## config.mk

```make
export PLATFORM = asap7
export DESIGN_NAME = frame_seq_ctrl
export DESIGN_NICKNAME = d
export VERILOG_FILES = /design/src/rtl/frame_gen_pkg.sv /design/src/rtl/frame_pat_next.sv /design/src/rtl/frame_seq_ctrl.sv
export SDC_FILE = /design/constraint.sdc
export NUM_CORES = 1
export LEC_CHECK = 0
export ABC_AREA = 0
export BUFFER_PORTS_ARGS = -buffer_cell BUFx2_ASAP7_75t_R
export CAP_MARGIN = 10
export CORE_ASPECT_RATIO = 1.1
export CORE_UTILIZATION = 55
export CORNER = BC
export CTS_BUF_LIST = BUFx8_ASAP7_75t_R
export DETAILED_ROUTE_END_ITERATION = 7
export GPL_ROUTABILITY_DRIVEN = 0
export PLACE_DENSITY = 0.92
export REMOVE_ABC_BUFFERS = 1
export SLEW_MARGIN = 30
export SYNTH_ARGS = -nofsm -noshare
export SYNTH_HDL_FRONTEND = slang
export SYNTH_SLANG_ARGS = --single-unit
```

## constraint.sdc

```tcl
# times in ps, capacitances in fF
create_clock -name clk -period 240 [get_ports clk]
set_input_delay 48 -clock clk [delete_from_list [all_inputs] [get_ports clk]]
set_output_delay 48 -clock clk [all_outputs]
set_load 5 [all_outputs]
```

## src/rtl/frame_gen_pkg.sv

```systemverilog
// Shared types and constants for the frame generator and its sequencer.
// Pattern codes mirror the sel decoding in frame_pattern_gen.
package frame_gen_pkg;

  localparam int unsigned SEL_W     = 3;
  localparam int unsigned PAT_CODES = 1 << SEL_W;

  typedef enum logic [1:0] {
    StIdle,
    StRun,
    StDrain,
    StDone
  } seq_state_e;

  localparam logic [SEL_W-1:0] PatColorBars  = 3'd0;
  localparam logic [SEL_W-1:0] PatRampH      = 3'd1;
  localparam logic [SEL_W-1:0] PatRampV      = 3'd2;
  localparam logic [SEL_W-1:0] PatChecker    = 3'd3;
  localparam logic [SEL_W-1:0] PatWalkOne    = 3'd4;
  localparam logic [SEL_W-1:0] PatSolidWhite = 3'd5;
  localparam logic [SEL_W-1:0] PatSolidBlack = 3'd6;
  localparam logic [SEL_W-1:0] PatPrbs       = 3'd7;

  function automatic logic [SEL_W-1:0] lowest_set(input logic [PAT_CODES-1:0] mask);
    lowest_set = '0;
    for (int i = PAT_CODES - 1; i >= 0; i--) begin
      if (mask[i]) lowest_set = SEL_W'(i);
    end
  endfunction

endpackage

```

## src/rtl/frame_pat_next.sv

```systemverilog
// Next enabled pattern code above cur, wrapping to the lowest enabled code.
// wrap is set whenever the search had to wrap (including a single-bit mask).
module frame_pat_next
  import frame_gen_pkg::*;
(
  input  logic [PAT_CODES-1:0] mask,
  input  logic [SEL_W-1:0]     cur,
  output logic [SEL_W-1:0]     nxt,
  output logic                 wrap
);

  always_comb begin
    nxt  = lowest_set(mask);
    wrap = 1'b1;
    // Descending scan so the last hit is the closest set bit above cur.
    for (int i = PAT_CODES - 1; i >= 0; i--) begin
      if (mask[i] && (i > int'(cur))) begin
        nxt  = SEL_W'(i);
        wrap = 1'b0;
      end
    end
  end

endmodule

```

## src/rtl/frame_seq_ctrl.sv

```systemverilog
// Sequences frame_gen through the enabled test patterns, holding each for a
// programmed number of frames; all changes land in the fval-low gap.
module frame_seq_ctrl
  import frame_gen_pkg::*;
#(
  parameter int unsigned FRAME_CNT_W = 16,
  parameter int unsigned NUM_PAT     = 8
) (
  input  logic                   clk,
  input  logic                   rst,
  input  logic                   start,
  input  logic                   abort,
  input  logic                   loop,
  input  logic [FRAME_CNT_W-1:0] frames_per_pat,
  input  logic [NUM_PAT-1:0]     pat_mask,
  input  logic                   fval,
  output logic                   en,
  output logic [SEL_W-1:0]       sel,
  output logic                   busy,
  output logic                   done,
  output logic                   err,
  output logic [FRAME_CNT_W-1:0] frame_cnt
);

  seq_state_e             state_q, state_d;
  logic                   fval_d_q;
  logic                   en_q, en_d;
  logic [SEL_W-1:0]       sel_q, sel_d;
  logic                   busy_q, busy_d;
  logic                   done_q, done_d;
  logic                   err_q, err_d;
  logic [FRAME_CNT_W-1:0] frame_cnt_q, frame_cnt_d;
  logic [FRAME_CNT_W-1:0] pat_cnt_q, pat_cnt_d;
  logic [FRAME_CNT_W-1:0] limit_q, limit_d;
  logic [PAT_CODES-1:0]   mask_q, mask_d;

  logic [PAT_CODES-1:0]   pat_mask_ext;
  logic [FRAME_CNT_W-1:0] frame_cnt_inc;
  logic [SEL_W-1:0]       nxt_sel;
  logic                   nxt_wrap;
  logic                   fe;

  assign pat_mask_ext  = PAT_CODES'(pat_mask);
  assign fe            = fval_d_q & ~fval;
  assign frame_cnt_inc = (&frame_cnt_q) ? frame_cnt_q : frame_cnt_q + 1'b1;

  frame_pat_next u_pat_next (
    .mask (mask_q),
    .cur  (sel_q),
    .nxt  (nxt_sel),
    .wrap (nxt_wrap)
  );

  always_comb begin
    state_d     = state_q;
    en_d        = en_q;
    sel_d       = sel_q;
    frame_cnt_d = frame_cnt_q;
    pat_cnt_d   = pat_cnt_q;
    limit_d     = limit_q;
    mask_d      = mask_q;
    err_d       = 1'b0;
    done_d      = 1'b0;

    unique case (state_q)
      StIdle: begin
        if (start && !abort) begin
          if (pat_mask_ext == '0) begin
            err_d = 1'b1;
          end else begin
            mask_d      = pat_mask_ext;
            limit_d     = (frames_per_pat == '0) ? FRAME_CNT_W'(1) : frames_per_pat;
            sel_d       = lowest_set(pat_mask_ext);
            frame_cnt_d = '0;
            pat_cnt_d   = '0;
            en_d        = 1'b1;
            state_d     = StRun;
          end
        end
      end
      StRun: begin
        if (fe) begin
          frame_cnt_d = frame_cnt_inc;
          if (pat_cnt_q == limit_q - 1'b1) begin
            pat_cnt_d = '0;
            if (nxt_wrap && !loop) begin
              en_d    = 1'b0;
              state_d = StDone;
            end else begin
              sel_d = nxt_sel;
            end
          end else begin
            pat_cnt_d = pat_cnt_q + 1'b1;
          end
        end
        // A stop request freezes sel; an in-flight frame is drained first.
        if (abort) begin
          sel_d = sel_q;
          if (!fval) begin
            en_d    = 1'b0;
            state_d = StDone;
          end else begin
            state_d = StDrain;
          end
        end
      end
      StDrain: begin
        if (fe) begin
          frame_cnt_d = frame_cnt_inc;
          en_d        = 1'b0;
          state_d     = StDone;
        end
      end
      StDone: begin
        done_d  = 1'b1;
        state_d = StIdle;
      end
      default: state_d = StIdle;
    endcase

    busy_d = (state_d != StIdle);
  end

  always_ff @(posedge clk or posedge rst) begin
    if (rst) begin
      state_q     <= StIdle;
      fval_d_q    <= 1'b0;
      en_q        <= 1'b0;
      sel_q       <= '0;
      busy_q      <= 1'b0;
      done_q      <= 1'b0;
      err_q       <= 1'b0;
      frame_cnt_q <= '0;
      pat_cnt_q   <= '0;
      limit_q     <= FRAME_CNT_W'(1);
      mask_q      <= '0;
    end else begin
      state_q     <= state_d;
      fval_d_q    <= fval;
      en_q        <= en_d;
      sel_q       <= sel_d;
      busy_q      <= busy_d;
      done_q      <= done_d;
      err_q       <= err_d;
      frame_cnt_q <= frame_cnt_d;
      pat_cnt_q   <= pat_cnt_d;
      limit_q     <= limit_d;
      mask_q      <= mask_d;
    end
  end

  assign en        = en_q;
  assign sel       = sel_q;
  assign busy      = busy_q;
  assign done      = done_q;
  assign err       = err_q;
  assign frame_cnt = frame_cnt_q;

endmodule

```

==> results summary, run 1 <==
The number of cells on the worst reg-to-reg path is 9. After detailed routing, the total wire length is 1320 um. The number of global-route vias before repair came out at ~4700. The net switching power of the design is 989 uW. Max-cap violations in this run came to 0. The layout overhead on the synthesized area is 28.9%. Setup repair after global routing could not meet its margin everywhere. Row generation in the floorplan step produced 41 rows. In the final layout, the share of cells above drive strength 1 is 41.6%.

The flow ran to the end, but the final reports show violations. The clock latency of the later-clocked register in the worst-skew pair came out at ~41 ps. On the final layout, the worst clock skew is between 2 and 2.5 ps. The aggregate global-route resource usage is 10.0%. After synthesis, the most frequently instantiated cells are DFFASRHQNx1_ASAP7_75t_R (66), INVx1_ASAP7_75t_R (52), OA21x2_ASAP7_75t_R (46). The post-detailed-route DRC marker count is 0. The routed via count is 5077. Among all cell types in the netlist, the one instantiated most often is DFFASRHQNx1_ASAP7_75t_R.

The H-tree depth reported by CTS is 3. The post-synthesis instance total came out at 459. The number of hold-slack violations in the final timing report came out at 0.

STA classifies the critical path startpoint as a flip-flop. The share of the synthesized area in the top cell type came out at 40.0%. The kind of capture point of the worst setup path is a flip-flop.

The pin count of the biggest net entering global routing is 47. For this run, the number of Yosys warnings is 1. Measured against its own limit, the worst slew margin works out to 78.3%. In this run the tool buffered the top-level ports with 52 buffer cells. The sequential cell fraction of total power came out at 27.8%. The final layout contains 679 nets. The transition time at the pin with the least slew margin is 69.4 ps. The M2 wire length is 427 um. The length of routed M3 wiring is slightly above 700 um. The cell internal power dissipation came out at 1.51 mW. In this run switching power makes up 39.6% of total power. The detail-routed net length per standard cell is 1.80 um. The largest vdd supply drop is 11.4 mV. The dominant register cell in the synthesized netlist is DFFASRHQNx1_ASAP7_75t_R. For this design, the sink count on the clock tree is 66.

The CTS tree is done. The post-route worst hold slack is 20.3 ps. The number of pins exceeding their max-slew limit in the final report is 0. The tree is rooted in a BUFx8_ASAP7_75t_R. The die area is 160 um2. The number of search-and-repair iterations in the first detailed-routing pass is 4.

The share of flip-flops with an asynchronous set or reset came out at 100%. The wire-length estimate of the detail-placed layout is 994 um. The die extent in y came out at 13.2 um. The worst path required time is 275 ps. In this run the power density over the cells is 31000 mW/mm2.

The final setup violation count is 20. 53 I/O pins were placed. The standard cell core area came out at approximately 110 um2.

The shortest period the worst path allows came out at 254 ps. Summed over all instances, the cell type with the most area after synthesis is DFFASRHQNx1_ASAP7_75t_R. Timing analysis after detailed placement gives a worst setup slack of -23.6 ps.

The final reports fail on setup timing. The number of buffers added by the clock tree synthesis step is 9. Synthesis inferred 66 register bits.

The total length of routed M4 wires is 140 um. The mean instance size in the synthesized netlist is about 0.14 um2. The critical path class is flip-flop to flip-flop.

The portion of total power attributed to the clock network came out at 15.0%. The number of buffers on the longest clock path came out at 2. The class of the worst hold path is input pin to async pin. The remaining global-route overflow came out at 0. The critical-path maximum fanout came out at 7. The die width came out at 12.2 um. The reported leakage power is 44.5 nW. After synthesis, the cell types taking the most area are DFFASRHQNx1_ASAP7_75t_R (40%), OA21x2_ASAP7_75t_R (7.5%), OAI21x1_ASAP7_75t_R (5.4%), NAND2x1_ASAP7_75t_R (4.9%), AO21x1_ASAP7_75t_R (4.5%). The critical path arrival came out at 289 ps. The mapped cell area came out at approximately 63 um2. The number of antenna repair diodes is 0.

The upper clock frequency limit is 3.94 GHz. The initial cell density of the core came out at 55.9%. After layout, the worst setup slack is -14.0 ps. The ratio of final minimum period to clock period is 106%. The part of the power in combinational logic came out at 57.1%. The post-route antenna net violation count came out at 0. Dividing the detail-routed via count by the number of cells gives 6.90. The sum of negative setup slack is -104 ps.

After clock tree synthesis, the clock-pin slew on the worst setup and hold paths is 12 ps. After layout, the design draws a total of 2.50 mW. The first-pass GRT wire length came out at about 2100 um.

In this run, the number of DRC markers left after iteration 0 of detailed routing was 160. The sequential-to-total area share from yosys stat is 40.0%. The number of distinct library cell variants in the gate-level netlist after synthesis came out at 34.
[final timing paths]
kind,slack (ps),from,end
worst max register to register,-14,limit_q[2],sel[0]
worst min-delay path,20,rst,frame_cnt[1]
min in group clk,22,frames_per_pat[6],limit_q[6]
max in group asynchronous,159,rst,mask_q[1]
worst max-delay path,-14,limit_q[2],sel[0]
worst min register to register,44,frame_cnt[11],frame_cnt[11]
[layer usage]
metal	track usage, %	vias to the layer above	part of all wire [%]
M1	-	1919	-
M2	21.1	2726	32
M3	22.0	380	54
M4	2.60	50	11
M5	3.16	2	3.1
M6	0	0	0
M7	0	-	0
[sequential cells by signal, summed over array words and instances (netlist names)]
name and flops:
frame_cnt 16, limit_q 16, pat_cnt_q 16, mask_q 8
sel 3, state_q 2, busy 1, done 1
en 1, err 1, fval_d_q 1
[power groups by stage]
stage	Combinational, mW	Clock [mW]	Sequential (mW)
floorplan	0.931	0	0.752
global placement	1.33	0	0.693
detailed placement	1.35	0	0.699
CTS	1.40	0.376	0.694
global route	1.48	0.390	0.705
finish	1.43	0.375	0.695
[cells in the final DEF, fill, tap and decap left out, types with 14 or more instances in the layout]
cell type / Yosys / layout
TIEHIx1_ASAP7_75t_R: 1 / 66
OR2x2_ASAP7_75t_R: 16 / 15
OR3x1_ASAP7_75t_R: 27 / 26
INVx1_ASAP7_75t_R: 52 / 51
BUFx2_ASAP7_75t_R: 17 / 52
AO21x1_ASAP7_75t_R: 32 / 32
BUFx3_ASAP7_75t_R: 1 / 77
OA21x2_ASAP7_75t_R: 46 / 46
NAND2x1_ASAP7_75t_R: 35 / 35
AND3x1_ASAP7_75t_R: 20 / 19
AND2x2_ASAP7_75t_R: 14 / 14
XNOR2x2_ASAP7_75t_R: 15 / 15
OAI21x1_ASAP7_75t_R: 29 / 29
DFFASRHQNx1_ASAP7_75t_R: 66 / 66
[cell type report]
class | count | area [um2]
tie | 66 | 2.89
timing repair buffer | 134 | 11.3
inverter | 52 | 2.29
sequential | 66 | 25.0
multi-input combinational | 320 | 34.5
tap | 82 | 2.39
clock buffer | 11 | 1.92
clock inverter | 5 | 0.335
fill | 495 | 31.2
[through the flow]
stage	utilization [%]	instance area, um2	instances
after global placement	68.3	76.4	709
after global routing	72.1	80.6	736
after CTS	71.7	80.1	732
final	72.1	80.6	736
after floorplan	-	63.6	503
after detailed placement	68.3	76.4	709
[worst max-delay path, stage by stage, from the launching register on]
cell,delay [ps]
DFFASRHQNx1_ASAP7_75t_R,48
AND4x2_ASAP7_75t_R,39
BUFx3_ASAP7_75t_R,18
AND3x1_ASAP7_75t_R,19
OAI22x1_ASAP7_75t_R,9
OR5x1_ASAP7_75t_R,35
OA31x2_ASAP7_75t_R,22
BUFx6f_ASAP7_75t_R,16
OR2x6_ASAP7_75t_R,19
OA211x2_ASAP7_75t_R,22
[kinds of logic after synthesis]
family          count (synthesis)  synth area share [%]
buf+inv                        73                  6.41
other cells                     1                0.0699
compound gates                136                  23.7
flops                          66                  40.0
simple gates                  163                  24.7
xor+xnor                       20                  5.13
[timing repair]
action / 4_1_cts / 5_1_grt
setup endpoints to repair: 35 / 37
pin swaps: 18 / 6
setup buffers: 5 / 3
hold buffers: 0 / 0
cloned: 2 / 1
resized for setup: 11 / 2
hold endpoints to repair: 0 / 0
Power figures use the tool's default switching activity.
==> run 2, diff against run 1 <==
CORE_MARGIN = 2   (was default)
==> run 2 against run 1 <==
Effect of this change: the run still ends with setup timing unresolved; first-iteration DRC count shrank 17%; via count decreased by 0.51%; combinational power about the same; sequential share of layout area rose by 0.38 points; clock-buffer cell count is 1 higher; clock skew decreased by 0.34 ps; hold slack better by 2.5 ps; flip-flop and latch count unchanged; global-route usage fell by 2.2 points; wire length grew 6.4%; total power down 0.95%; non-clock buffer count decreased by 6.
==> results summary, run 2 (synthesized netlist as in run 1, its figures left out) <==
The post-route clock skew came out at 2.11 ps. The upper clock frequency limit came out at 3.91 GHz. The detail-routed net length per standard cell came out at 1.93 um. The critical path arrival came out at 290 ps.

The die area came out at 215 um2. The flow ran to the end, but the final reports show violations. The final layout contains routed wiring with a total length of ~1400 um. Measured against its own limit, the worst slew margin works out to ~71%. The largest individual stage delay along the critical path comes from the cell DFFASRHQNx1_ASAP7_75t_R.

Data on the critical path is required at its endpoint by 274 ps. The delay of the slowest cell on the worst path came out at 48 ps. The most common cell after layout, fill and taps aside is BUFx3_ASAP7_75t_R. Measured in cells, the most critical reg-to-reg path has a length of 9.

The total clock sinks is 66. The core region is 109 um2. Dividing the detail-routed via count by the number of cells gives 6.94. The number of buffers added by the clock tree synthesis step is 9. The final setup violation count is 15. The sum of negative setup slack came out at -93.6 ps.

The number of cells after detailed placement is 706. The aggregate global-route resource usage came out at 7.83%. For the pin with the worst max-slew slack, the measured transition is 94.2 ps.

The initial cell density of the core came out at 57.3%. The kind of launch point of the worst setup path is a flip-flop. The number of global-route vias before repair was 4772. The buffers plus inverters on the worst setup path came out at 2. The pin count of the biggest net entering global routing came out at 30. The top-level I/O count is 53. The critical path class is flip-flop to flip-flop. For this run, the number of standard cells in the final layout without fillers is 728. The worst hold path belongs to the class input pin to flip-flop.

Total power for the finished layout comes to 2.47 mW. The slack of the critical path came out at -15.6 ps. The placement-stage worst setup slack came out at -24.6 ps. The clock latency of the later-clocked register in the worst-skew pair came out at 40 ps.

The first-pass GRT wire length came out at 2220 um. The area of the multi-input gates came out at 33.9 um2. After legalization and detailed placement, the total HPWL measured between 1000 and 1500 um. The count of max-cap constraint violations is 0. In the layout the commonest cells are BUFx3_ASAP7_75t_R (69), DFFASRHQNx1_ASAP7_75t_R (66), TIEHIx1_ASAP7_75t_R (66). The detailed router finished its first iteration with 133 violations. The reported leakage power came out at between 40 and 50 nW. The kind of capture point of the worst setup path is a flip-flop. Of the available clock period, the critical path in the final layout requires 107%. The root buffer cell chosen for the clock tree is BUFx8_ASAP7_75t_R. TritonCTS built the clock tree. The final standard cell utilization of the core came out at 73.0%. The largest vdd supply drop is 11.2 mV. Counting instances, the worst hold path has a depth of 2. The critical path crosses 9 cells after its start point. The die is 15.2 um tall. The number of antenna repair diodes is 0. Dividing total power by cell area gives a power density of approximately 31000 mW/mm2. The kind of cell with the highest combined delay along the critical path is simple AND/OR/NAND/NOR gates. Setup repair after global routing could not meet its margin everywhere.

The shortest period the worst path allows came out at 256 ps. The number of search-and-repair iterations in the first detailed-routing pass is 4. The post-detailed-route DRC marker count came out at 0. After clock tree synthesis, the flow added hold-fix buffers numbering 0.

Walking the worst path, the cells encountered are AND4x2 -> BUFx3 -> AOI211x1 -> AO21x1 -> OR5x1 -> OA31x2 -> BUFx6f -> OR2x2 -> OA211x2. The final-stage net count came out at a little under 700. The floorplan step set the die width to 14.2 um.

In the final layout, the share of cells above drive strength 1 is roughly two fifths. Across the whole layout, storage elements account for 25.0 um2. The number of hold-slack violations in the final timing report came out at 0.

After filler insertion, the fill cell instance count of the layout stands at 508. The routed via count is 5051. The number of pins exceeding their max-slew limit in the final report came to 0. The number of cell rows is 40. The count of buffers from port buffering is 52. The detail route stage leaves a number of antenna-violating nets equal to 0. The register clock-pin slew on the reported worst setup and hold paths is 11 ps.

The critical-path maximum fanout came out at 8. The H-tree depth reported by CTS came out at 3. The layout overhead on the synthesized area is 27.3%. Global routing finished with a remaining overflow of 0. The number of buffers on the longest clock path came out at 2. The final reports fail on setup timing.
run 2: changes by cell type in the layout (fill, tap and decap cells not counted), moves of 2 or more:
cell / delta
BUFx6f_ASAP7_75t_R: +2
AND5x2_ASAP7_75t_R: -3
BUFx3_ASAP7_75t_R: -8
AND5x1_ASAP7_75t_R: +3
run 2: routing by layer:
metal	wire length, um	part of all wire (%)	vias to the layer above	track usage [%]
M7	0	0	-	0
M6	0	0	0	0
M5	49	3.5	0	2.67
M4	141	10	58	2.01
M3	771	55	343	17.4
M2	446	32	2743	15.7
M1	-	-	1907	-
run 2: final cells by class:
type	count	area share, %
Multi-Input combinational cell	320	42.6
Sequential cell	66	31.4
Timing Repair Buffer	128	13.6
Tie cell	66	3.63
Tap cell	80	2.93
Inverter	52	2.89
Clock buffer	12	2.64
Clock inverter	4	0.256
run 2: final timing paths:
kind | from | slack (ps) | to
max | limit_q[0] | -16 | sel[0]
min | fval | 23 | fval_d_q
max reg2reg | limit_q[0] | -16 | sel[0]
min reg2reg | frame_cnt[11] | 44 | frame_cnt[11]
max in group asynchronous | rst | 151 | pat_cnt_q[13]
min in group asynchronous | rst | 27 | frame_cnt[8]
run 2: report_power, final:
part / leakage (nW) / switching, mW / internal, mW
logic: 34.4 / 0.684 / 0.714
registers: 7.39 / 0.135 / 0.557
clock network: 1.92 / 0.152 / 0.229
run 2: worst register-to-register path, stage delays in order, from the launching register on:
cell and delay (ps):
DFFASRHQNx1_ASAP7_75t_R 48, AND4x2_ASAP7_75t_R 40, BUFx3_ASAP7_75t_R 20, AOI211x1_ASAP7_75t_R 13, AO21x1_ASAP7_75t_R 18, OR5x1_ASAP7_75t_R 30
OA31x2_ASAP7_75t_R 23, BUFx6f_ASAP7_75t_R 16, OR2x2_ASAP7_75t_R 19, OA211x2_ASAP7_75t_R 23
run 2: stage by stage:
step / hold slack, ps / cell area (um2)
3_5_place_dp: 43.0 / 76.3
6_report: 22.8 / 79.6
5_1_grt: 20.8 / 79.6
3_3_place_gp: 41.4 / 76.3
4_1_cts: 21.8 / 79.2
2_1_floorplan: 38.0 / 63.6
run 2: timing repair:
item,in CTS,in global routing
gates resized for setup,6,5
pin swaps,10,6
setup buffers,3,1
setup endpoints to repair,21,43
gates cloned,0,2
==> run 3, diff against run 2 <==
SKIP_CTS_REPAIR_TIMING = 1   (was default)
==> run 3 against run 2 <==
Effect of this change: the run still ends with setup timing unresolved; global-route usage fell by 0.094 points; final cell count fell by 0.14%; first-iteration DRC count rose by 0.75%; sequential share of layout area barely moved; total power fell by 0.27%; setup slack improved by 0.94 ps; die area did not move; clock-buffer cell count did not move; clock skew barely moved; hold slack got worse by 0.37 ps; register-to-register slack barely moved; largest cell class unchanged; largest power group unchanged; highest routed layer unchanged.
==> results summary, run 3 (synthesized netlist as in run 1, its figures left out) <==
The buffers plus inverters on the worst setup path came out at 1. The relative max-transition margin came out at 70.9%. The M2 wire length is between 400 and 500 um.

Sequential cells burn around 28% of the power. The tightest min-delay check is of the input pin to flip-flop type. The reported leakage power is 43.8 nW. The die extent in y came out at 15.2 um. The number of cells on the worst reg-to-reg path came out at 8. The shortest period the worst path allows is 255 ps. For this configuration, the core starts out at a cell density of between 50% and 60%.

The endpoint identified for the worst register-to-register timing path is sel[0]. Static timing analysis puts the maximum clock frequency at around 3.9 GHz. The run finished, with violations left.

The largest vdd supply drop is 11.4 mV. Dividing the detail-routed via count by the number of cells gives 6.93. The detailed-route wire length came out at 1410 um. The share of total power dissipated in the clock network is 15.4%.

The top-level I/O count came out at 53. The layout overhead on the synthesized area came out at 27.2%. In the final layout, the multi-input gates occupy ~34 um2. The layout cell share with drive strength beyond 1 is 40.0%.

In this run switching power makes up 39.2% of total power. The detail-routed net length per standard cell came out at between 1.5 and 2 um. Setup repair after global routing could not meet its margin everywhere. The ratio of final minimum period to clock period came out at 106%. The post-route clock skew is 2.10 ps. The power density of the placed cells came out at 31000 mW/mm2. The number of buffers added by the clock tree synthesis step came out at 9. The number of search-and-repair iterations in the first detailed-routing pass is 4. The post-detailed-placement half-perimeter wirelength is 1080 um. Setup slack on the worst reg-to-reg path comes out at -15 ps. The sum of negative setup slack came out at -127 ps.

The register clock-pin slew on the reported worst setup and hold paths is 12 ps. At the worst endpoint, the required time is 274 ps. Setup violations remaining at the end of the flow were counted as 14. The total area inside the core boundary comes to 109 um2. The number of hold-slack violations in the final timing report is 0. The depth of the worst hold-timing path came out at 2.

The number of buffers on the longest clock path is 2. The critical path is of the flip-flop to flip-flop type. The total clock sinks is 66.

The critical-path maximum fanout is 8. The number of pins exceeding their max-slew limit in the final report came out at 0. The first-pass GRT wire length is 2200 um. The signal on the critical path passes through AND4x2 -> XNOR2x2 -> OR3x1 -> OR5x1 -> OA31x2 -> BUFx6f -> OR2x2 -> OA211x2. The critical path ends at sel[0]. After filler insertion, the fill cell instance count of the layout stands at around 500.

Clock tree synthesis selected as its root buffer the cell BUFx8_ASAP7_75t_R. The H-tree depth reported by CTS is 3. The critical path runs through a total of 8 cells. Entering global routing, the biggest net connects 30 pins.

The checks that failed: setup timing. Port buffering added 52 buffers. In this run the most critical hold path is launched from fval. The most critical setup path has its startpoint at limit_q[0]. In this run the horizontal extent of the chip is 14.2 um. Leaving out fill and tap cells, the most frequent cell in the layout is BUFx3_ASAP7_75t_R.

In the layout the commonest cells are BUFx3_ASAP7_75t_R (68), DFFASRHQNx1_ASAP7_75t_R (66), TIEHIx1_ASAP7_75t_R (66). The register area came out at 25.0 um2. The worst setup path is launched from a flip-flop. The net switching power of the design is 966 uW. The internal portion of the total power is 1.50 mW. In this run, the combinational gates consume 56.5% of the power.

Data arrives at the worst endpoint at around 290 ps. The post-route antenna net violation count came out at 0. The final-stage net count came out at 672. The number of cell rows came out at 40. The kind of capture point of the worst setup path is a flip-flop. The number of antenna diodes in the final layout is 0.

The total length of routed M4 wires came out at 149 um. TritonCTS built the clock tree. The placement-stage worst setup slack came out at -24.6 ps. The transition time at the pin with the least slew margin is 93.2 ps.

The count of max-cap constraint violations is 0. The post-detailed-route DRC marker count came out at 0. Including well taps, the total number of placed cells is approximately 700. The gate family responsible for the most delay along the worst path is simple AND/OR/NAND/NOR gates.

In this run the critical register-to-register path is launched from limit_q[0]. The die area came out at 215 um2. The remaining global-route overflow is 0. On the critical path, the stage with the largest delay is an instance of DFFASRHQNx1_ASAP7_75t_R.

Excluding fillers, the count of instances in the completed layout stands at 727. The routed via count is 5041. The aggregate global-route resource usage came out at roughly 7.7%. After layout, the worst setup slack is -14.7 ps. The number of global-route vias before repair came out at approximately 4700. In this run, the number of DRC markers left after iteration 0 of detailed routing was 134.

The clock reaches the later pin of the worst-skew pair after 40 ps. The power consumption came out at 2.46 mW. The length of routed M3 wiring came out at 765 um.

The delay of the slowest cell on the worst path came out at 48 ps.
==> run 3: area by class of cell <==
type	count	share of cell area, %
Clock buffer	12	2.64
Clock inverter	4	0.257
Inverter	52	2.90
Multi-Input combinational cell	319	42.5
Sequential cell	66	31.4
Tap cell	80	2.93
Tie cell	66	3.63
Timing Repair Buffer	128	13.7
==> run 3: stage by stage <==
stage	util [%]	cell area [um2]	hold slack [ps]
2_1_floorplan	-	63.6	38.0
5_1_grt	73.0	79.6	20.8
3_5_place_dp	69.9	76.3	43.0
3_3_place_gp	69.9	76.3	41.4
4_1_cts	72.1	78.6	21.8
6_report	73.0	79.6	22.4
==> run 3: worst reg2reg max path, stage by stage (launching register included) <==
cell	delay [ps]
DFFASRHQNx1_ASAP7_75t_R	48
AND4x2_ASAP7_75t_R	40
XNOR2x2_ASAP7_75t_R	29
OR3x1_ASAP7_75t_R	20
OR5x1_ASAP7_75t_R	33
OA31x2_ASAP7_75t_R	22
BUFx6f_ASAP7_75t_R	15
OR2x2_ASAP7_75t_R	20
OA211x2_ASAP7_75t_R	23
==> run 3: routing by layer <==
layer  part of all wire [%]  vias to the layer above  track usage (%)
M2                       31                     2718             15.8
M6                        0                        0                0
M3                       54                      364             17.1
M1                        -                     1904                -
M7                        0                        -                0
M4                       11                       55             1.78
M5                      3.6                        0             2.67
==> run 3: worst min path at each step <==
stage,to
6_report,fval_d_q
4_1_cts,fval_d_q
5_1_grt,fval_d_q
3_5_place_dp,frame_cnt[11]
3_3_place_gp,frame_cnt[11]
2_1_floorplan,fval_d_q
==> run 3: power groups by stage <==
stage | combinational [mW] | clock, mW | sequential [mW]
2_1_floorplan | 0.931 | 0 | 0.752
3_3_place_gp | 1.31 | 0 | 0.694
3_5_place_dp | 1.34 | 0 | 0.700
4_1_cts | 1.34 | 0.380 | 0.693
5_1_grt | 1.44 | 0.393 | 0.702
6_report | 1.39 | 0.381 | 0.692
